Note: the PDK is modified. The flow below ran on ASAP7 with modified .lib files, in which the cells' delays, pin capacitances and power were randomly rescaled. The results are therefore not those of the original ASAP7. The other PDK files (.lef, .gds, wire RC) are unchanged.

==> src/rtl/wb_merge_queue.sv <==
// Writeback merge queue: accepts up to two register writebacks per cycle,
// buffers them in order, and drains one per cycle into the register file.
module wb_merge_queue #(
    parameter  int DEPTH        = 8,
    parameter  int ADDR_W       = 5,
    parameter  int DATA_W       = 16,
    parameter  int STALL_THRESH = DEPTH - 4,
    localparam int CNT_W        = $clog2(DEPTH + 1)
) (
    input  logic              clock_i,
    input  logic              reset_i,
    input  logic              wbEnableA_i,
    input  logic [ADDR_W-1:0] wbAddressA_i,
    input  logic [DATA_W-1:0] wbDataA_i,
    input  logic              wbEnableB_i,
    input  logic [ADDR_W-1:0] wbAddressB_i,
    input  logic [DATA_W-1:0] wbDataB_i,
    output logic              rfWriteEnable_o,
    output logic [ADDR_W-1:0] rfWriteAddress_o,
    output logic [DATA_W-1:0] rfWriteData_o,
    output logic              stall_o,
    output logic              overflow_o,
    output logic [CNT_W-1:0]  count_o
);

    localparam int PTR_W = $clog2(DEPTH);

    logic [ADDR_W-1:0] addrMem [DEPTH];
    logic [DATA_W-1:0] dataMem [DEPTH];

    logic [PTR_W-1:0] rdPtr;
    logic [PTR_W-1:0] wrPtr;
    logic [PTR_W-1:0] wrPtrB;
    logic [CNT_W-1:0] count;
    logic [CNT_W-1:0] countNext;
    logic [CNT_W:0]   freeSlots;
    logic             pop;
    logic             acceptA;
    logic             acceptB;
    logic             dropped;
    logic             overflow;

    // A slot vacated by this edge's pop is counted as free for this edge's push.
    always_comb begin
        pop       = (count != '0);
        freeSlots = (CNT_W + 1)'(DEPTH) - {1'b0, count} + {{CNT_W{1'b0}}, pop};
        acceptA   = wbEnableA_i && (freeSlots != '0);
        acceptB   = wbEnableB_i &&
                    (acceptA ? (freeSlots >= (CNT_W + 1)'(2)) : (freeSlots != '0));
        dropped   = (wbEnableA_i && !acceptA) || (wbEnableB_i && !acceptB);
        wrPtrB    = acceptA ? wrPtr + PTR_W'(1) : wrPtr;
        countNext = count - CNT_W'(pop) + CNT_W'(acceptA) + CNT_W'(acceptB);
    end

    // B lands directly behind A so register-file order follows port order.
    always_ff @(posedge clock_i) begin
        if (!reset_i) begin
            if (acceptA) begin
                addrMem[wrPtr] <= wbAddressA_i;
                dataMem[wrPtr] <= wbDataA_i;
            end
            if (acceptB) begin
                addrMem[wrPtrB] <= wbAddressB_i;
                dataMem[wrPtrB] <= wbDataB_i;
            end
        end
    end

    always_ff @(posedge clock_i) begin
        if (reset_i) begin
            rdPtr            <= '0;
            wrPtr            <= '0;
            count            <= '0;
            overflow         <= 1'b0;
            rfWriteEnable_o  <= 1'b0;
            rfWriteAddress_o <= '0;
            rfWriteData_o    <= '0;
        end else begin
            rdPtr           <= rdPtr + PTR_W'(pop);
            wrPtr           <= wrPtr + PTR_W'(acceptA) + PTR_W'(acceptB);
            count           <= countNext;
            rfWriteEnable_o <= pop;
            if (dropped) begin
                overflow <= 1'b1;
            end
            if (pop) begin
                rfWriteAddress_o <= addrMem[rdPtr];
                rfWriteData_o    <= dataMem[rdPtr];
            end
        end
    end

    assign count_o    = count;
    assign overflow_o = overflow;
    assign stall_o    = (count >= CNT_W'(STALL_THRESH));

endmodule

==> config.mk <==
export PLATFORM = asap7
export DESIGN_NAME = wb_merge_queue
export DESIGN_NICKNAME = d
export VERILOG_FILES = /design/src/rtl/wb_merge_queue.sv
export SDC_FILE = /design/constraint.sdc
export NUM_CORES = 1
export LEC_CHECK = 0
export ABC_AREA = 1
export BC_NLDM_LIB_FILES = /design/modified/asap7sc7p5t_AO_RVT_FF_nldm_211120.lib /design/modified/asap7sc7p5t_INVBUF_RVT_FF_nldm_220122.lib /design/modified/asap7sc7p5t_OA_RVT_FF_nldm_211120.lib /design/modified/asap7sc7p5t_SIMPLE_RVT_FF_nldm_211120.lib /design/modified/asap7sc7p5t_SEQ_RVT_FF_nldm_220123.lib
export BUFFER_PORTS_ARGS = -buffer_cell BUFx2_ASAP7_75t_R
export CAP_MARGIN = 40
export CORE_MARGIN = 1.5
export CORE_UTILIZATION = 65
export CORNER = BC
export CTS_CLUSTER_DIAMETER = 50
export CTS_CLUSTER_SIZE = 10
export DETAILED_ROUTE_END_ITERATION = 10
export PLACE_DENSITY_LB_ADDON = 0.08
export SLEW_MARGIN = 20
export SYNTH_ARGS = -nofsm -noshare
export SYNTH_HDL_FRONTEND = slang
export SYNTH_SLANG_ARGS = --single-unit
==> constraint.sdc <==
# times in ps, capacitances in fF
create_clock -name clock_i -period 620 [get_ports clock_i]
set_input_delay 155 -clock clock_i [delete_from_list [all_inputs] [get_ports clock_i]]
set_output_delay 155 -clock clock_i [all_outputs]
set_load 3 [all_outputs]
==> asap7_excerpts/config.mk <==
# From asap7/config.mk (excerpt)
# A value set with ?= is a default, which the design's own settings replace.
export DONT_USE_CELLS          = *x1p*_ASAP7* *xp*_ASAP7*
export DONT_USE_CELLS          += SDF* ICG*
export IO_PLACER_H             ?= M4
export IO_PLACER_V             ?= M5
export PLACE_DENSITY ?= 0.60
export MIN_ROUTING_LAYER       ?= M2
export MIN_CLK_ROUTING_LAYER   ?= M4
export MAX_ROUTING_LAYER       ?= M7
==> asap7_excerpts/tech.lef <==
# From asap7/lef/asap7_tech_1x_201209.lef (excerpt)
LAYER M1
  TYPE ROUTING ;
  DIRECTION VERTICAL ;
  PITCH 0.036 ;
  WIDTH 0.018 ;
END M1
LAYER M2
  TYPE ROUTING ;
  DIRECTION HORIZONTAL ;
  WIDTH 0.018 ;
  PITCH 0.045 0.036 ;
END M2
LAYER M3
  TYPE ROUTING ;
  DIRECTION VERTICAL ;
  PITCH 0.036 ;
  WIDTH 0.018 ;
END M3
LAYER M4
  TYPE ROUTING ;
  DIRECTION HORIZONTAL ;
  PITCH 0.048 ;
  WIDTH 0.024 ;
END M4
LAYER M5
  TYPE ROUTING ;
  DIRECTION VERTICAL ;
  PITCH 0.048 ;
  WIDTH 0.024 ;
END M5
LAYER M6
  TYPE ROUTING ;
  DIRECTION HORIZONTAL ;
  PITCH 0.064 ;
  WIDTH 0.032 ;
END M6
LAYER M7
  TYPE ROUTING ;
  DIRECTION VERTICAL ;
  PITCH 0.064 ;
  WIDTH 0.032 ;
  TYPE ROUTING ;
  DIRECTION VERTICAL ;
END M7
# From asap7/lef/asap7sc7p5t_28_R_1x_220121a.lef (excerpt)
SITE asap7sc7p5t
  CLASS CORE ;
  SIZE 0.054 BY 0.270 ;
END asap7sc7p5t
==> asap7_excerpts/setRC.tcl <==
# From asap7/setRC.tcl (excerpt)
# Resistance in kohm and capacitance in fF, per um of wire. Final timing uses extracted values instead.
set_layer_rc -layer M2 -resistance 4.62311E-02 -capacitance 1.84542E-01
set_layer_rc -layer M3 -resistance 3.63251E-02 -capacitance 1.53955E-01
set_layer_rc -layer M4 -resistance 2.03083E-02 -capacitance 1.89434E-01
set_layer_rc -layer M5 -resistance 1.93005E-02 -capacitance 1.71593E-01
set_layer_rc -layer M6 -resistance 1.18619E-02 -capacitance 1.76146E-01
set_layer_rc -layer M7 -resistance 1.25311E-02 -capacitance 1.47030E-01
set_wire_rc -signal -resistance 3.23151E-02 -capacitance 1.73323E-01
set_wire_rc -clock -resistance 5.13971E-02 -capacitance 1.44549E-01
==> asap7_excerpts/modified/cells.lib <==
/* modified .lib (not the original values) */
/* An excerpt, not the whole library; the values are the modified ones that the flow read. It holds,
   for a selection of cell families, the type with the most instances after synthesis of the first
   run. Some cells of the worst setup path after layout of the first run are included. Some of that
   path's arcs have their delay table, with only the index points near the path's slews and loads.
   The other tables are samples, cut to their first index points. Units and nominal conditions, the
   same in each file, are given once. Everything else is left out. */
/* /design/modified/asap7sc7p5t_AO_RVT_FF_nldm_211120.lib (modified) */
library (asap7sc7p5t_AO_RVT_FF_nldm_211120) {
  delay_model : table_lookup;
  capacitive_load_unit (1,ff);
  leakage_power_unit : "1pW";
  time_unit : "1ps";
  voltage_unit : "1V";
  input_threshold_pct_fall : 50;
  input_threshold_pct_rise : 50;
  nom_voltage : 0.77;
  output_threshold_pct_fall : 50;
  output_threshold_pct_rise : 50;
  slew_lower_threshold_pct_fall : 10;
  slew_lower_threshold_pct_rise : 10;
  slew_upper_threshold_pct_fall : 90;
  slew_upper_threshold_pct_rise : 90;
  lu_table_template (delay_template_7x7_x1) {
    variable_1 : input_net_transition;
    variable_2 : total_output_net_capacitance;
  }
  power_lut_template (power_template_7x7_x1) {
    variable_1 : input_transition_time;
    variable_2 : total_output_net_capacitance;
  }
  cell (AO21x1_ASAP7_75t_R) {
    area : 0.08748;
    leakage_power () {
      value : 48.3889;
    }
    pin (Y) {
      direction : output;
      function : "(A1 * A2) + (B)";
      max_capacitance : 46.08;
      timing () {
        related_pin : "A1";
        timing_sense : positive_unate;
        timing_type : combinational;
        cell_rise (delay_template_7x7_x1) {
          index_1 ("5, 10");
          index_2 ("0.72, 1.44");
          values ( \
            "12.9208, 15.3044", \
            "13.8408, 16.2283" \
          );
        }
      }
      internal_power () {
        related_pin : "B";
        when : "(!A1 * !A2)";
        rise_power (power_template_7x7_x1) {
          index_1 ("5, 10, 20");
          index_2 ("0.72, 1.44, 2.88");
          values ( \
            "0.0946679, 0.0991215, 0.102984", \
            "0.0901223, 0.093787, 0.0977846", \
            "0.0874608, 0.0907828, 0.0950046" \
          );
        }
      }
    }
    pin (A1) {
      direction : input;
      capacitance : 0.589008;
      rise_capacitance : 0.589008;
      fall_capacitance : 0.581017;
    }
    pin (A2) {
      direction : input;
      capacitance : 0.602464;
      rise_capacitance : 0.602464;
      fall_capacitance : 0.602301;
    }
    pin (B) {
      direction : input;
      capacitance : 0.60274;
      rise_capacitance : 0.595477;
      fall_capacitance : 0.60274;
    }
  }
}
/* /design/modified/asap7sc7p5t_INVBUF_RVT_FF_nldm_220122.lib (modified) */
library (asap7sc7p5t_INVBUF_RVT_FF_nldm_211120) {
  lu_table_template (delay_template_7x7_x1) {
    variable_1 : input_net_transition;
    variable_2 : total_output_net_capacitance;
  }
  cell (BUFx2_ASAP7_75t_R) {
    area : 0.0729;
    leakage_power () {
      value : 86.9786;
    }
    pin (Y) {
      direction : output;
      function : "A";
      max_capacitance : 92.16;
    }
    pin (A) {
      direction : input;
      capacitance : 0.646287;
      rise_capacitance : 0.646287;
      fall_capacitance : 0.645911;
    }
  }
  cell (BUFx3_ASAP7_75t_R) {
    area : 0.08748;
    pin (Y) {
      direction : output;
      function : "A";
      max_capacitance : 92.16;
      timing () {
        related_pin : "A";
        timing_sense : positive_unate;
        timing_type : combinational;
        cell_rise (delay_template_7x7_x1) {
          index_1 ("20, 40");
          index_2 ("23.04, 46.08, 92.16");
          values ( \
            "38.4621, 60.2957, 103.846", \
            "42.4348, 64.28, 107.821" \
          );
        }
      }
    }
    pin (A) {
      direction : input;
      capacitance : 0.776735;
      rise_capacitance : 0.77657;
      fall_capacitance : 0.776735;
    }
  }
  cell (INVx1_ASAP7_75t_R) {
    area : 0.04374;
    leakage_power () {
      value : 16.3081;
    }
    pin (Y) {
      direction : output;
      function : "!A";
      max_capacitance : 46.08;
      timing () {
        related_pin : "A";
        timing_sense : negative_unate;
        timing_type : combinational;
        cell_fall (delay_template_7x7_x1) {
          index_1 ("20, 40");
          index_2 ("5.76, 11.52, 23.04");
          values ( \
            "31.6613, 51.3087, 90.9433", \
            "40.6024, 60.9513, 100.533" \
          );
        }
      }
    }
    pin (A) {
      direction : input;
      capacitance : 0.567484;
      rise_capacitance : 0.567453;
      fall_capacitance : 0.567484;
    }
  }
}
/* /design/modified/asap7sc7p5t_OA_RVT_FF_nldm_211120.lib (modified) */
library (asap7sc7p5t_OA_RVT_FF_nldm_211120) {
  lu_table_template (delay_template_7x7_x1) {
    variable_1 : input_net_transition;
    variable_2 : total_output_net_capacitance;
  }
  cell (OAI21x1_ASAP7_75t_R) {
    area : 0.11664;
    leakage_power () {
      value : 45.7873;
    }
    pin (Y) {
      direction : output;
      function : "(!A1 * !A2) + (!B)";
      max_capacitance : 46.08;
      timing () {
        related_pin : "A1";
        timing_sense : negative_unate;
        timing_type : combinational;
        cell_rise (delay_template_7x7_x1) {
          index_1 ("5, 10");
          index_2 ("0.72, 1.44, 2.88");
          values ( \
            "11.0549, 13.8331, 19.2081", \
            "13.2378, 15.9723, 21.3639" \
          );
        }
      }
    }
    pin (A1) {
      direction : input;
      capacitance : 1.42509;
      rise_capacitance : 1.42509;
      fall_capacitance : 1.40866;
    }
    pin (A2) {
      direction : input;
      capacitance : 1.24076;
      rise_capacitance : 1.23925;
      fall_capacitance : 1.24076;
    }
    pin (B) {
      direction : input;
      capacitance : 1.58572;
      rise_capacitance : 1.58501;
      fall_capacitance : 1.58572;
    }
  }
}
/* /design/modified/asap7sc7p5t_SIMPLE_RVT_FF_nldm_211120.lib (modified) */
library (asap7sc7p5t_SIMPLE_RVT_FF_nldm_250407) {
  lu_table_template (delay_template_7x7) {
    variable_1 : input_net_transition;
    variable_2 : total_output_net_capacitance;
  }
  power_lut_template (power_template_7x7) {
    variable_1 : input_transition_time;
    variable_2 : total_output_net_capacitance;
  }
  cell (AND2x2_ASAP7_75t_R) {
    area : 0.08748;
    cell_leakage_power : 43.867;
    leakage_power () {
      value : 43.867;
    }
    pin (Y) {
      direction : output;
      function : "(A * B)";
      max_capacitance : 92.16;
      timing () {
        related_pin : "A";
        timing_sense : positive_unate;
        timing_type : combinational;
        cell_rise (delay_template_7x7) {
          index_1 ("5, 10");
          index_2 ("1.44, 2.88, 5.76");
          values ( \
            "17.152, 20.0889, 25.1551", \
            "18.2968, 21.2309, 26.2905" \
          );
        }
      }
    }
    pin (A) {
      direction : input;
      capacitance : 0.610769;
      rise_capacitance : 0.610769;
      fall_capacitance : 0.598575;
    }
    pin (B) {
      direction : input;
      capacitance : 0.623172;
      rise_capacitance : 0.62223;
      fall_capacitance : 0.623172;
    }
  }
  cell (FAx1_ASAP7_75t_R) {
    area : 0.20412;
    cell_leakage_power : 129.433;
    leakage_power () {
      value : 129.433;
    }
    pin (CON) {
      direction : output;
      function : "(!A * !B) + (!A * !CI) + (!B * !CI)";
      max_capacitance : 46.08;
      timing () {
        related_pin : "A";
        timing_sense : negative_unate;
        timing_type : combinational;
        cell_rise (delay_template_7x7) {
          index_1 ("5, 10, 20");
          index_2 ("0.72, 1.44");
          values ( \
            "15.7316, 19.9651", \
            "17.2484, 21.4962", \
            "20.0231, 24.2706" \
          );
        }
      }
    }
    pin (SN) {
      direction : output;
      function : "(A * B * !CI) + (A * !B * CI) + (!A * B * CI) + (!A * !B * !CI)";
      max_capacitance : 46.08;
    }
    pin (A) {
      direction : input;
      capacitance : 1.71636;
      rise_capacitance : 1.71636;
      fall_capacitance : 1.71478;
    }
    pin (B) {
      direction : input;
      capacitance : 1.88326;
      rise_capacitance : 1.88052;
      fall_capacitance : 1.88326;
    }
    pin (CI) {
      direction : input;
      capacitance : 1.38708;
      rise_capacitance : 1.38519;
      fall_capacitance : 1.38708;
    }
  }
  cell (NAND2x1_ASAP7_75t_R) {
    area : 0.08748;
    cell_leakage_power : 71.5623;
    leakage_power () {
      value : 71.5623;
    }
    pin (Y) {
      direction : output;
      function : "(!A) + (!B)";
      max_capacitance : 46.08;
      timing () {
        related_pin : "A";
        timing_sense : negative_unate;
        timing_type : combinational;
        cell_rise (delay_template_7x7) {
          index_1 ("10, 20, 40, 80, 160");
          index_2 ("0.72, 1.44");
          values ( \
            "8.7364, 10.6096", \
            "11.4337, 13.6625", \
            "15.338, 18.2025", \
            "21.0432, 24.8005", \
            "29.6906, 34.6772" \
          );
        }
      }
      internal_power () {
        related_pin : "B";
        rise_power (power_template_7x7) {
          index_1 ("5, 10, 20");
          index_2 ("0.72, 1.44");
          values ( \
            "0.31079, 0.339794", \
            "0.283459, 0.308623", \
            "0.273797, 0.288851" \
          );
        }
      }
    }
    pin (A) {
      direction : input;
      capacitance : 0.863184;
      rise_capacitance : 0.863184;
      fall_capacitance : 0.836248;
    }
    pin (B) {
      direction : input;
      capacitance : 0.86444;
      rise_capacitance : 0.863152;
      fall_capacitance : 0.86444;
    }
  }
  cell (NAND3x1_ASAP7_75t_R) {
    area : 0.16038;
    pin (Y) {
      direction : output;
      function : "(!A) + (!B) + (!C)";
      max_capacitance : 46.08;
      timing () {
        related_pin : "A";
        timing_sense : negative_unate;
        timing_type : combinational;
        cell_fall (delay_template_7x7) {
          index_1 ("40, 80, 160");
          index_2 ("0.72, 1.44");
          values ( \
            "8.54101, 11.3573", \
            "9.6401, 13.3072", \
            "9.79978, 14.6691" \
          );
        }
      }
    }
    pin (A) {
      direction : input;
      capacitance : 1.13654;
      rise_capacitance : 1.13302;
      fall_capacitance : 1.13654;
    }
    pin (B) {
      direction : input;
      capacitance : 1.10557;
      rise_capacitance : 1.10557;
      fall_capacitance : 1.06966;
    }
    pin (C) {
      direction : input;
      capacitance : 1.06673;
      rise_capacitance : 1.06673;
      fall_capacitance : 1.02697;
    }
  }
  cell (NOR2x1_ASAP7_75t_R) {
    area : 0.08748;
    cell_leakage_power : 22.019;
    leakage_power () {
      value : 22.019;
    }
    pin (Y) {
      direction : output;
      function : "(!A * !B)";
      max_capacitance : 46.08;
    }
    pin (A) {
      direction : input;
      capacitance : 1.01318;
      rise_capacitance : 0.979058;
      fall_capacitance : 1.01318;
    }
    pin (B) {
      direction : input;
      capacitance : 1.0269;
      rise_capacitance : 1.0269;
      fall_capacitance : 1.02507;
    }
  }
  cell (NOR2x2_ASAP7_75t_R) {
    area : 0.1458;
    pin (Y) {
      direction : output;
      function : "(!A * !B)";
      max_capacitance : 92.16;
      timing () {
        related_pin : "A";
        timing_sense : negative_unate;
        timing_type : combinational;
        cell_fall (delay_template_7x7) {
          index_1 ("40, 80");
          index_2 ("23.04, 46.08");
          values ( \
            "55.083, 88.9501", \
            "70.5574, 105.321" \
          );
        }
      }
    }
    pin (A) {
      direction : input;
      capacitance : 1.96073;
      rise_capacitance : 1.89607;
      fall_capacitance : 1.96073;
    }
    pin (B) {
      direction : input;
      capacitance : 2.07072;
      rise_capacitance : 2.07072;
      fall_capacitance : 2.06679;
    }
  }
  cell (OR2x2_ASAP7_75t_R) {
    area : 0.08748;
    cell_leakage_power : 79.0313;
    leakage_power () {
      value : 79.0313;
    }
    pin (Y) {
      direction : output;
      function : "(A) + (B)";
      max_capacitance : 92.16;
      timing () {
        related_pin : "A";
        timing_sense : positive_unate;
        timing_type : combinational;
        cell_rise (delay_template_7x7) {
          index_1 ("5, 10");
          index_2 ("1.44, 2.88, 5.76");
          values ( \
            "14.9979, 17.4709, 21.8307", \
            "16.6366, 19.1033, 23.4711" \
          );
        }
      }
    }
    pin (A) {
      direction : input;
      capacitance : 0.637272;
      rise_capacitance : 0.623277;
      fall_capacitance : 0.637272;
    }
    pin (B) {
      direction : input;
      capacitance : 0.634967;
      rise_capacitance : 0.634967;
      fall_capacitance : 0.634333;
    }
  }
  cell (XOR2x2_ASAP7_75t_R) {
    area : 0.16038;
    cell_leakage_power : 74.1284;
    leakage_power () {
      value : 74.1284;
    }
    pin (Y) {
      direction : output;
      function : "(A * !B) + (!A * B)";
      max_capacitance : 92.16;
      timing () {
        related_pin : "A";
        timing_sense : non_unate;
        timing_type : combinational;
        cell_rise (delay_template_7x7) {
          index_1 ("5, 10, 20");
          index_2 ("1.44, 2.88, 5.76");
          values ( \
            "20.185, 22.444, 26.2896", \
            "21.4671, 23.7298, 27.5746", \
            "23.697, 25.9616, 29.8088" \
          );
        }
      }
    }
    pin (A) {
      direction : input;
      capacitance : 1.18503;
      rise_capacitance : 1.09328;
      fall_capacitance : 1.18503;
    }
    pin (B) {
      direction : input;
      capacitance : 1.28727;
      rise_capacitance : 1.28727;
      fall_capacitance : 1.27949;
    }
  }
}
/* /design/modified/asap7sc7p5t_SEQ_RVT_FF_nldm_220123.lib (modified) */
library (asap7sc7p5t_SEQ_RVT_FF_nldm_220123) {
  lu_table_template (delay_template_7x7) {
    variable_1 : input_net_transition;
    variable_2 : total_output_net_capacitance;
  }
  power_lut_template (passive_power_template_7x1) {
    variable_1 : input_transition_time;
  }
  cell (DFFHQNx1_ASAP7_75t_R) {
    area : 0.2916;
    leakage_power () {
      value : 79.8699;
    }
    pin (QN) {
      direction : output;
      function : "IQN";
      max_capacitance : 46.08;
      timing () {
        related_pin : "CLK";
        timing_sense : non_unate;
        timing_type : rising_edge;
        cell_rise (delay_template_7x7) {
          index_1 ("5, 10");
          index_2 ("0.72, 1.44, 2.88");
          values ( \
            "30.717, 33.7484, 38.7049", \
            "32.1483, 35.1436, 40.1057" \
          );
        }
      }
    }
    pin (CLK) {
      direction : input;
      capacitance : 0.631632;
      rise_capacitance : 0.626113;
      fall_capacitance : 0.631632;
      internal_power () {
        when : "(!D * !QN)";
        fall_power (passive_power_template_7x1) {
          index_1 ("5, 10, 20");
          values ( \
            "0.919722, 0.912298, 0.905691" \
          );
        }
      }
    }
    pin (D) {
      direction : input;
      capacitance : 0.751833;
      rise_capacitance : 0.751833;
      fall_capacitance : 0.7493;
    }
    ff (IQN,IQNN) {
      clocked_on : "CLK";
      next_state : "!D";
    }
  }
}
The following results are with the modified .lib, not the original.
**After elaboration in Yosys (flattened, before gate mapping)**

Memory sizes are Yosys's and may differ from the RTL's. A register that Yosys moved wholly into a read port is not among the register bits.
Index checks and enable logic that the tools add are counted.
Widths: inputs -> output; s select.

- Register bits: 12
- Memory bits (writable): 168
- Input bits: 46
- Output and inout bits: 28
- Word-level logic and storage cells: 35
- Memories: 2

- Add/sub/neg operators: 9
- $lt $le $gt $ge: 2
- Muxes and demuxes: 8
- Reduce and logical (&&, ||, !) cells: 9

Memory list:

| name | depth | bits a word | rd ports | clocked after memory_dff | write ports | RTL line | text |
|---|---|---|---|---|---|---|---|
| dataMem | 8 | 16 | 1 | 1 | 2 | 29 | `logic [DATA_W-1:0] dataMem [DEPTH];` |
| addrMem | 8 | 5 | 1 | 1 | 2 | 28 | `logic [ADDR_W-1:0] addrMem [DEPTH];` |

Operators by type and width:

| cell | number |
|---|---|
| $add 3x1->3 | 3 |
| $add 4x1->4 | 2 |
| $mux 1 | 7 |
| $add 5x1->5 | 1 |
| $ge 5x2->1 const B | 1 |
| $reduce_bool 5->1 | 1 |
| $sub 4x4->5 const A | 1 |
| $ge 4x3->1 const B | 1 |
| $logic_and 1x1->1 | 4 |
| $reduce_bool 4->1 | 1 |
| $sub 4x1->4 | 1 |
| $add 3x1->3 const B | 1 |
| $mux 3 | 1 |
| $logic_not 1->1 | 2 |
| $logic_or 1x1->1 | 1 |

**Logic depth before layout (Yosys ltp)**

Gate-level depths: netlist of the first run.

- Word-level depth: 9
- Depth in mapped cells: 13
- Gate-level depth less buffers: 12

**Worst setup path before layout of the first run**

No wires, ideal clock.

- Path kind: input -> register
- Start: input port reset_i
- End: memory addrMem[0][0]
- Setup time: 14.0 ps
- Arrival: 341.4 ps
- Data required time: 606.0 ps
- Setup slack: 264.6 ps
- Stages on the path: 9
- Path buffers: 3
- Cell sequence: BUFx6f > INVx1 > NAND3x1 > NOR2x2 > BUFx6f > NAND3x2 > BUFx6f > NAND3x1 > NAND2x1

RTL lines:

| element | RTL line | text |
|---|---|---|
| from (decl) | 11 | `input logic reset_i,` |
| to (decl) | 28 |  |

**The excerpt's cells in the synthesized netlist of the first run**

Instances and area:

| library cell | number | area of all instances (µm²) |
|---|---|---|
| NAND2x1 | 448 | 39.191 |
| NAND3x1 | 338 | 54.208 |
| INVx1 | 253 | 11.066 |
| DFFHQNx1 | 201 | 58.612 |
| AO21x1 | 178 | 15.571 |
| BUFx2 | 78 | 5.686 |
| NOR2x1 | 57 | 4.986 |
| BUFx3 | 26 | 2.274 |
| OAI21x1 | 16 | 1.866 |
| AND2x2 | 13 | 1.137 |
| XOR2x2 | 7 | 1.123 |
| FAx1 | 3 | 0.612 |
| OR2x2 | 3 | 0.262 |
| NOR2x2 | 2 | 0.292 |
| types not in the excerpt (12) | 185 | 24.582 |
| total | 1808 | 221.470 |

**Worst setup path after layout of the first run, arc by arc**

Loads are pin plus wire capacitance. Wire resistance can move a delay away from a plain table lookup.

- Path kind: input -> register
- Input arrival: 155.0 ps

Arcs:

| library cell | timing arc | edges | input wire delay (ps) | input transition (ps) | fanout | output load (fF) | arc delay (ps) |
|---|---|---|---|---|---|---|---|
| BUFx2 | A to Y | rise to rise | 0.1 | 0.2 | 10 | 10.30 | 24.1 |
| INVx1 | A to Y | rise to fall | 2.3 | 39.1 | 10 | 9.24 | 51.9 |
| NAND3x1 | C to Y | fall to rise | 1.5 | 79.8 | 2 | 3.90 | 39.5 |
| NOR2x2 | A to Y | rise to fall | 0.3 | 43.8 | 21 | 28.54 | 58.6 |
| BUFx3 | A to Y | fall to fall | 3.1 | 110.7 | 27 | 34.26 | 59.1 |
| NAND2x1 | A to Y | fall to rise | 6.8 | 75.0 | 1 | 0.80 | 20.7 |
| BUFx3 | A to Y | rise to rise | 0.0 | 21.0 | 21 | 31.82 | 44.0 |
| NAND3x1 | A to Y | rise to fall | 8.4 | 80.6 | 1 | 1.17 | 11.9 |
| NAND2x1 | A to Y | fall to rise | 0.2 | 19.4 | 1 | 0.99 | 12.1 |

- Arrival: 499.7 ps
- Data required time: 689.1 ps
- Setup slack: 189.5 ps

The following results are with the modified .lib, not the original.
==> results of run 1 <==
[worst min-delay path: cells and delay by family (launching register included)]
kind / cells / cell delay (ps)
buf+inv: 1 / 11
flops: 1 / 32
simple gates: 2 / 15
[sequential cells by signal (all words and copies together) (netlist names)]
register,cells
dataMem,128
addrMem,40
rfWriteData_o,16
rfWriteAddress_o,5
count_o,4
rdPtr,3
wrPtr,3
overflow_o,1
rfWriteEnable_o,1
[final timing paths]
kind,from,endpoint,cells after the start
worst max register to register,count_o[2]$_SDFF_PP0_,dataMem[2][6]$_DFFE_PP_,10
worst max-delay path,reset_i,dataMem[2][6]$_DFFE_PP_,9
worst min-delay path,rfWriteAddress_o[1]$_SDFFE_PP0P_,rfWriteAddress_o[1]$_SDFFE_PP0P_,3
worst min register to register,rfWriteAddress_o[1]$_SDFFE_PP0P_,rfWriteAddress_o[1]$_SDFFE_PP0P_,3
[logic make-up (layout without fill, tap and decap cells)]
group	after synthesis	count (layout)	synth area share, %
AOI/OAI and AO/OA	288	288	12.8
xor gates and xnor gates	7	7	0.507
adders and majority gates	3	3	0.276
buffers and inverters	391	397	10.6
DFF	201	201	26.5
and+or+nand+nor	918	918	49.3
[power groups by stage]
| stage | registers [mW] | logic [mW] | clock network, mW |
|---|---|---|---|
| 3_5_place_dp | 1.31 | 1.41 | 0 |
| 5_1_grt | 1.30 | 1.48 | 0.353 |
| 4_1_cts | 1.29 | 1.41 | 0.336 |
| 3_3_place_gp | 1.31 | 1.39 | 0 |
| 6_report | 1.29 | 1.43 | 0.336 |
| 2_1_floorplan | 1.28 | 1.25 | 0 |
[layout make-up]
type,instances,area [sq um],area share (%)
clock buffer,26,4.23,1.86
inverter,259,11.5,5.06
sequential,201,58.6,25.8
tap,134,3.91,1.72
timing repair buffer,110,9.55,4.20
multi-input combinational,1216,139,61.2
clock inverter,2,0.394,0.173
[Yosys cell counts]
cell type	number	area, sq um
AND2x2	13	1.14
AND3x1	5	0.437
AO21x1	178	15.6
AOI21x1	90	10.5
BUFx2	78	5.69
BUFx3	26	2.27
BUFx6f	28	4.08
DFFHQNx1	201	58.6
FAx1	3	0.612
INVx1	253	11.1
INVx2	5	0.292
INVx4	1	0.0875
NAND2x1	448	39.2
NAND2x2	2	0.292
NAND3x1	338	54.2
NAND3x2	4	1.17
NOR2x1	57	4.99
NOR2x2	2	0.292
NOR3x1	42	6.74
NOR3x2	1	0.292
OA21x2	4	0.408
OAI21x1	16	1.87
OR2x2	3	0.262
OR3x1	1	0.0875
OR4x1	2	0.204
XOR2x2	7	1.12
[per-layer routing]
metal	track usage, %	part of all wire (%)
M7	0	0
M6	0	0
M5	1.51	1.8
M4	2.96	13
M3	24.2	44
M2	35.7	41
==> results.toml, run 1 <==
[outcome]
status = "complete, no violations"

[layout]
drive_gt1_share_pct = 10.1
fillers = 1850
antennaDiodeCount = 0
design_area_sq_um = 228
area_growth_pct = 2.77
final_util_pct = 68.3
final_cell_mix = "448 x NAND2x1, 338 x NAND3x1, 251 x INVx1"
fin_nets = 1861
final_common_cell = "NAND2x1"
fin_cells = 1948

[clocking]
cts_tree = "done"
htreeDepth = 1
clockBufferDepth = 3
path_clk_slew_ps = 14
ctsResizeCount = 0
clock-sinks = 201
clk_latency_ps = 81
cts_buffers = 24
post-cts-setup-buffers = 0
root_buffer = "BUFx4"
holdBufCountCts = 0

[global_route]
grt_overflow_total = 0
grtUsageTotal_pct = 13.2
grt_max_degree = 79
grt_pass1_wl_mm = 7.68
grt_pass1_vias = 13300

[power_and_ir_drop]
ir_drop_v = 0.00389
power.share.sequential_pct = 42.4
p_sw_share_pct = 38.2
power.switching_mw = 1.17
p_per_area_nw_per_um2 = 13400
total_power_mw = 3.06
p_int_mw = 1.89
leakage_nw = 114
pwr-share-comb_pct = 46.7
pwr-share-clk_pct = 11.0

[critical_path]
crit_path_start_kind = "input port"
cpLargestDelayFamily = "buffers and inverters"
arrival_ps = 500
r2r_slack_ps = 248
end_kind = "register"
crit_chain = "BUFx2 -> INVx1 -> NAND3x1 -> NOR2x2 -> BUFx3 -> NAND2x1 -> BUFx3 -> NAND3x1 -> NAND2x1"
cp_max_fo = 27
required_ps = 689
path_class = "in2reg"
slowest_delay_ps = 59
crit_buf_inv = 4
cp_slowest_cell = "BUFx3"

[sta]
fin_crit_sh_pct = 69.4
worst_slack_ps = 189
hold_viol = 0
slew_headroom_pct = 28.8
timing_max_transition_violations_final = 0
hold_ws_ps = 47.3
fin_skew_ps = 5.88
fmax_mhz = 2320
rsz0062_at_grt = "no"
period_needed_ps = 431
setup_viol_count_final = 0
worst_pin_slew_ps = 228
fin_setup_tns_ps = 0

[routing]
drtPass1Iterations = 6
vias_per_cell = 7.79
drt_iter0_drc = 346
wl_m2_mm = 2.09
ant_nets = 0
vias = 15200
wl_m3_mm = 2.28
wire_per_inst_microns = 2.64
drc = 0
routed_wl_mm = 5.14
dr_wl_m4_microns = 679

[yosys]
synthCells = 1808
synth_area_per_cell_sq_um = 0.122
yosys_warnings = 1
synthesis.area_sq_um = 221
ys_types = 26
syn-num-nets = 1857
ys_ff_latch = 201
yosysSeqAreaShare_pct = 26.5

[floorplanning]
core_sq_um = 333
start_util_pct = 66.5
rows = 67
dieArea_sq_um = 460
io_pins = 74
die_x_microns = 21.5
die_height_microns = 21.5

[place]
dp.cells = 1919
placed_cell_area_sq_um = 223
routabilityCongestion = 0.597
io_buffer_count = 73
dpl.hpwl_mm = 3.56
pre_cts_ws_ps = 116

[min_path]
hold_path.class = "reg2reg"

[run]
cap_viol_max_count = 0
(Power assumes the default switching activity.)
==> inputs of run 2 (changes only) <==
Settings changed: CORE_UTILIZATION 65 to 57.
Clock period 620 ps to 365 ps, I/O delays scaled along.
The following results are with the modified .lib, not the original.
==> run 2 against run 1 <==
- clock-buffer cell count is the same
- die area grew 12%
- cell count grew 1.7%
- clock skew grew 2.1 ps
- design area grew 1.1%
- wire length grew 3.5%
- sequential cell count is the same
- critical path type is now reg2reg
- critical endpoint is now dataMem[7][7]$_DFFE_PP_
==> results.toml, run 2 (synthesis gave the netlist of run 1 again) <==
[routing]
ant_nets = 0
routed_wl_mm = 5.32
vias = 15100
dr_wl_m4_microns = 568
drt_iter0_drc = 272
vias_per_cell = 7.63
drc = 0
wl_m3_mm = 2.41
wl_m2_mm = 2.25
drtPass1Iterations = 6
wire_per_inst_microns = 2.69

[critical_path]
r2r_slack_ps = 68
arrival_ps = 366
end_kind = "register"
required_ps = 434
cp_max_fo = 21
path_class = "reg2reg"
crit_path_start_kind = "register"

[sta]
period_needed_ps = 297
setup_viol_count_final = 0
timing_max_transition_violations_final = 0
fin_skew_ps = 8.02
slew_headroom_pct = 52.1
hold_viol = 0
rsz0062_at_grt = "no"
fin_crit_sh_pct = 81.3
fin_setup_tns_ps = 0
worst_slack_ps = 68.2
fmax_mhz = 3370
worst_pin_slew_ps = 153

[clocking]
clock-sinks = 201
post-cts-setup-buffers = 0
clockBufferDepth = 3
cts_buffers = 24
ctsResizeCount = 0
holdBufCountCts = 0
root_buffer = "BUFx4"
clk_latency_ps = 82
path_clk_slew_ps = 14
cts_tree = "done"
htreeDepth = 1

[floorplanning]
rows = 72
die_height_microns = 22.7
core_sq_um = 382
die_x_microns = 22.7
start_util_pct = 58.0
dieArea_sq_um = 516
io_pins = 74

[place]
placed_cell_area_sq_um = 225
dpl.hpwl_mm = 3.60
dp.cells = 1953
routabilityCongestion = 0.569
pre_cts_ws_ps = 17.8
io_buffer_count = 73

[global_route]
grt_overflow_total = 0
grt_max_degree = 49
grt_pass1_vias = 13600
grtUsageTotal_pct = 12.3
grt_pass1_wl_mm = 7.88

[outcome]
status = "complete, no violations"

[layout]
antennaDiodeCount = 0
final_common_cell = "NAND2x1"
fin_cells = 1981
largest-register = "dataMem"
biggestRegsByFlops = "dataMem: 128 flops, addrMem: 40 flops, rfWriteData_o: 16 flops"
final_cell_mix = "448 x NAND2x1, 338 x NAND3x1, 251 x INVx1"
largest_register_ffs = 128
design_area_sq_um = 230
area_growth_pct = 3.87
drive_gt1_share_pct = 11.3
fin_nets = 1884

[min_path]
hold_path.class = "in2reg"

[run]
cap_viol_max_count = 0

[power_and_ir_drop]
total_power_mw = 5.17
p_per_area_nw_per_um2 = 22500
ir_drop_v = 0.00551
leakage_nw = 117
==> run 2: cell type report <==
cell class	count	area (sq um)
Clock buffer	26	4.23
Clock inverter	2	0.394
Fill cell	2135	152
Inverter	259	11.5
Multi-Input combinational cell	1216	139
Sequential cell	201	58.6
Tap cell	144	4.20
Timing Repair Buffer	133	11.7
==> run 2: final timing paths <==
| path | from | to | cells past startpoint |
|---|---|---|---|
| max | count_o[2]$_SDFF_PP0_ | dataMem[7][7]$_DFFE_PP_ | 10 |
| min | wbEnableB_i | overflow_o$_SDFFE_PP0P_ | 3 |
| max reg2reg | count_o[2]$_SDFF_PP0_ | dataMem[7][7]$_DFFE_PP_ | 10 |
| min reg2reg | rfWriteAddress_o[3]$_SDFFE_PP0P_ | rfWriteAddress_o[3]$_SDFFE_PP0P_ | 3 |
==> run 2: power breakdown <==
part	switching (mW)	total, mW	leakage [nW]	internal [mW]
Combinational	1.38	2.39	96.8	1.01
Clock	0.345	0.573	3.71	0.228
Sequential	0.245	2.21	16.9	1.96
==> run 2: routing by layer <==
layer,GRT usage (%),vias to the layer above,share of wire (%)
M1,-,5759,-
M2,32.5,8360,42
M3,23.3,914,45
M4,2.43,79,11
M5,1.48,0,1.7
M6,0,0,0
M7,0,-,0
==> run 2: stage by stage <==
stage / util [%] / hold WS, ps
finish: 60.2 / 28.6
global route: 60.2 / 26.2
CTS: 60.2 / 26.7
detailed placement: 59.0 / 46.8
global placement: 59.0 / 47.0
floorplan: - / 47.2
==> run 2: worst max-delay path, cell delays in order (launching register included) <==
cell	delay, ps
DFFHQNx1	53
NAND2x2	17
INVx4	14
AOI21x1	32
XOR2x2	31
NOR2x2	20
BUFx3	37
NAND3x1	18
BUFx6f	28
NAND3x1	10
NAND2x1	11
==> inputs of run 3 (changes only) <==
Settings changed: ABC_AREA 1 to 0, CORE_UTILIZATION 57 to 56.
Clock period 365 ps to 250 ps, I/O delays scaled along.
The following results are with the modified .lib, not the original.
==> run 3 against run 2 <==
- the flow now finishes with violations (negative setup slack)
- sequential power up 40%
- critical endpoint is now count_o[2]$_SDFF_PP0_
- global-route usage is 0.74 points higher
- critical path type unchanged
- first-iteration DRC count rose by 72%
- worst setup slack got worse by 77 ps
- die area decreased by 22%
- clock power increased by 43%
==> results.toml, run 3 <==
[global_route]
grt_busiest_layer = "M2"
grt_max_degree = 55
grt_overflow_total = 0
grt_pass1_vias = 12000
grtUsageTotal_pct = 13.0
grtUsagem3_pct = 25.7
gr-usage-m2_pct = 32.1
use_m4_pct = 3.25
grt_pass1_wl_mm = 6.75

[floorplanning]
die_height_microns = 20.1
die_x_microns = 20.1
core_sq_um = 286
dieArea_sq_um = 403
start_util_pct = 57.2
io_pins = 74
rows = 62

[clocking]
cts_tree = "done"
clock-sinks = 201
clockBufferDepth = 3
clk_latency_ps = 81
htreeDepth = 1
holdBufCountCts = 0
path_clk_slew_ps = 14
cts_buffers = 24
root_buffer = "BUFx4"

[layout]
final_common_cell = "DFFHQNx1"
antennaDiodeCount = 0
largest_register_ffs = 128
drive_gt1_share_pct = 34.2
final_util_pct = 63.4
area_growth_pct = 10.9
fin_nets = 1485
multiInputGateArea_sq_um = 88.0
seq_area_sq_um = 58.6
final_cell_mix = "200 x DFFHQNx1, 155 x INVx1, 110 x OA211x2"
fillers = 1613
biggestRegsByFlops = "dataMem: 128 flops, addrMem: 40 flops, rfWriteData_o: 16 flops"
largest-register = "dataMem"

[min_path]
hold_depth = 2
hold_end = "dataMem[2][9]$_DFFE_PP_"
min_from = "wbDataA_i[9]"
hold_path.class = "in2reg"

[yosys]
syn-num-nets = 1397
yosys_warnings = 1
synth.most_common_cell = "DFFHQNx1"
synth_area_per_cell_sq_um = 0.121
synthCells = 1348
ys_types = 32
yosysSeqAreaShare_pct = 35.9
synthesis.area_sq_um = 163
synthArstFlopShare_pct = 0
netlist.area_leader.share_pct = 35.9
synth_common_cells = "201 x DFFHQNx1, 161 x INVx1, 120 x BUFx2, 110 x OA211x2, 108 x OA21x2"
synth_flop_cell = "DFFHQNx1"
ys_ff_latch = 201
netlist_top_cells_area = "DFFHQNx1 36%, OA211x2 7.9%, OA21x2 6.8%, AO21x1 5.7%, AO221x1 5.5%"
yosysTopAreaCell = "DFFHQNx1"

[place]
io_buffer_count = 73
dpl.hpwl_mm = 3.01
pre_cts_ws_ps = -36.5
routabilityCongestion = 0.600

[routing]
routed_wl_mm = 4.55
ant_nets = 0
drc = 0
drtPass1Iterations = 4
vias_per_cell = 8.82
vias = 13800
wire_per_inst_microns = 2.91
drt_iter0_drc = 467

[sta]
period_needed_ps = 258
fin_setup_tns_ps = -8.70
rsz0062_at_grt = "yes"
worst_pin_slew_ps = 115
slew_headroom_pct = 64.1
fmax_mhz = 3870
hold_viol = 0
worst_slack_ps = -8.49
fin_skew_ps = 6.88
timing_max_transition_violations_final = 0
fin_crit_sh_pct = 103
setup_viol_count_final = 2

[power_and_ir_drop]
p_per_area_nw_per_um2 = 35300
pwr-share-clk_pct = 12.8
p_int_mw = 4.32
leakage_nw = 80.3
pwr-share-comb_pct = 38.8
power.share.sequential_pct = 48.4
p_sw_share_pct = 32.4
power.switching_mw = 2.07
ir_drop_v = 0.0111

[run]
cap_viol_max_count = 0

[critical_path]
crit_path_start_kind = "register"
r2r-start = "count_o[0]$_SDFF_PP0_"
arrival_ps = 331
r2r_cells = 10
r2r-end = "count_o[2]$_SDFF_PP0_"
r2r_slack_ps = -8
cp_max_fo = 6
required_ps = 323
end_kind = "register"
path_class = "reg2reg"

[outcome]
violations = "negative setup slack"
status = "complete, but fails checks"
-- run 3: changes by cell type in the layout (fill, tap and decap cells not counted), moves of 42 or more --
cell,before,now
NAND2x1,448,90
NAND3x1,338,0
OA211x2,0,110
OA21x2,4,108
INVx1,251,155
AOI21x1,90,2
AND3x1,5,91
AO21x1,178,107
OR3x1,1,68
AO221x1,0,62
NOR3x1,42,0
-- run 3: stage by stage --
step	std cells	hold WS, ps	power, mW	instance area [sq um]
2_1_floorplan	1348	46.0	5.14	164
3_3_place_gp	1530	46.2	5.55	175
3_5_place_dp	1530	46.7	5.56	175
4_1_cts	1559	8.28	6.35	180
5_1_grt	1561	5.75	6.55	181
6_report	1561	10.9	6.39	181
-- run 3: critical path: stages, from the launching register on --
cell and delay (ps):
DFFHQNx2 47, OR2x6 24, OAI21x1 21, INVx4 10
AO21x1 21, FAx1 26, INVx2 18, FAx1 26
XNOR2x2 25, XNOR2x2 18, AND2x4 15
-- run 3: worst max-delay path by stage --
stage,from,endpoint,depth (start not counted)
2_1_floorplan,count_o[0]$_SDFF_PP0_,count_o[2]$_SDFF_PP0_,10
6_report,count_o[0]$_SDFF_PP0_,count_o[2]$_SDFF_PP0_,10
5_1_grt,count_o[0]$_SDFF_PP0_,count_o[2]$_SDFF_PP0_,10
4_1_cts,count_o[0]$_SDFF_PP0_,count_o[2]$_SDFF_PP0_,10
3_5_place_dp,wbEnableA_i,count_o[2]$_SDFF_PP0_,10
3_3_place_gp,wbEnableA_i,count_o[2]$_SDFF_PP0_,10
-- run 3: final cells by class --
class	instances	share of cell area [%]
multi-input cells	851	48.6
flip-flops and latches	201	32.4
repair buffers	194	10.4
inverters	164	4.10
clock buffers	26	2.34
well taps	124	2.00
clock inverters	1	0.193
-- run 3: power by group through the flow --
stage	Sequential [mW]	Clock, mW	Combinational [mW]
after floorplan	3.12	0	2.02
after global placement	3.14	0	2.41
after detailed placement	3.14	0	2.42
after CTS	3.09	0.823	2.44
after global routing	3.11	0.859	2.58
final	3.09	0.821	2.48
-- run 3: cells by family after synthesis --
logic type               synth area share [%]
adder cells (fa/ha/maj)                 0.455
flip-flops                               35.9
XOR/XNOR                                0.589
AO/OA/AOI/OAI                            31.6
buffers and inverters                    10.6
AND/OR/NAND/NOR                          20.9
-- run 3: what timing repair did --
action | in CTS | in global routing
resized for setup | 4 | 16
gates cloned | 0 | 1
setup buffers | 2 | 2
pin swaps | 5 | 7
setup endpoints to repair | 14 | 61
-- run 3: routing by layer --
layer / wire length [microns] / vias up
M7: 0 / -
M2: 1640 / 7441
M5: 124 / 2
M4: 689 / 116
M1: - / 4977
M6: 0 / 0
M3: 2100 / 1235
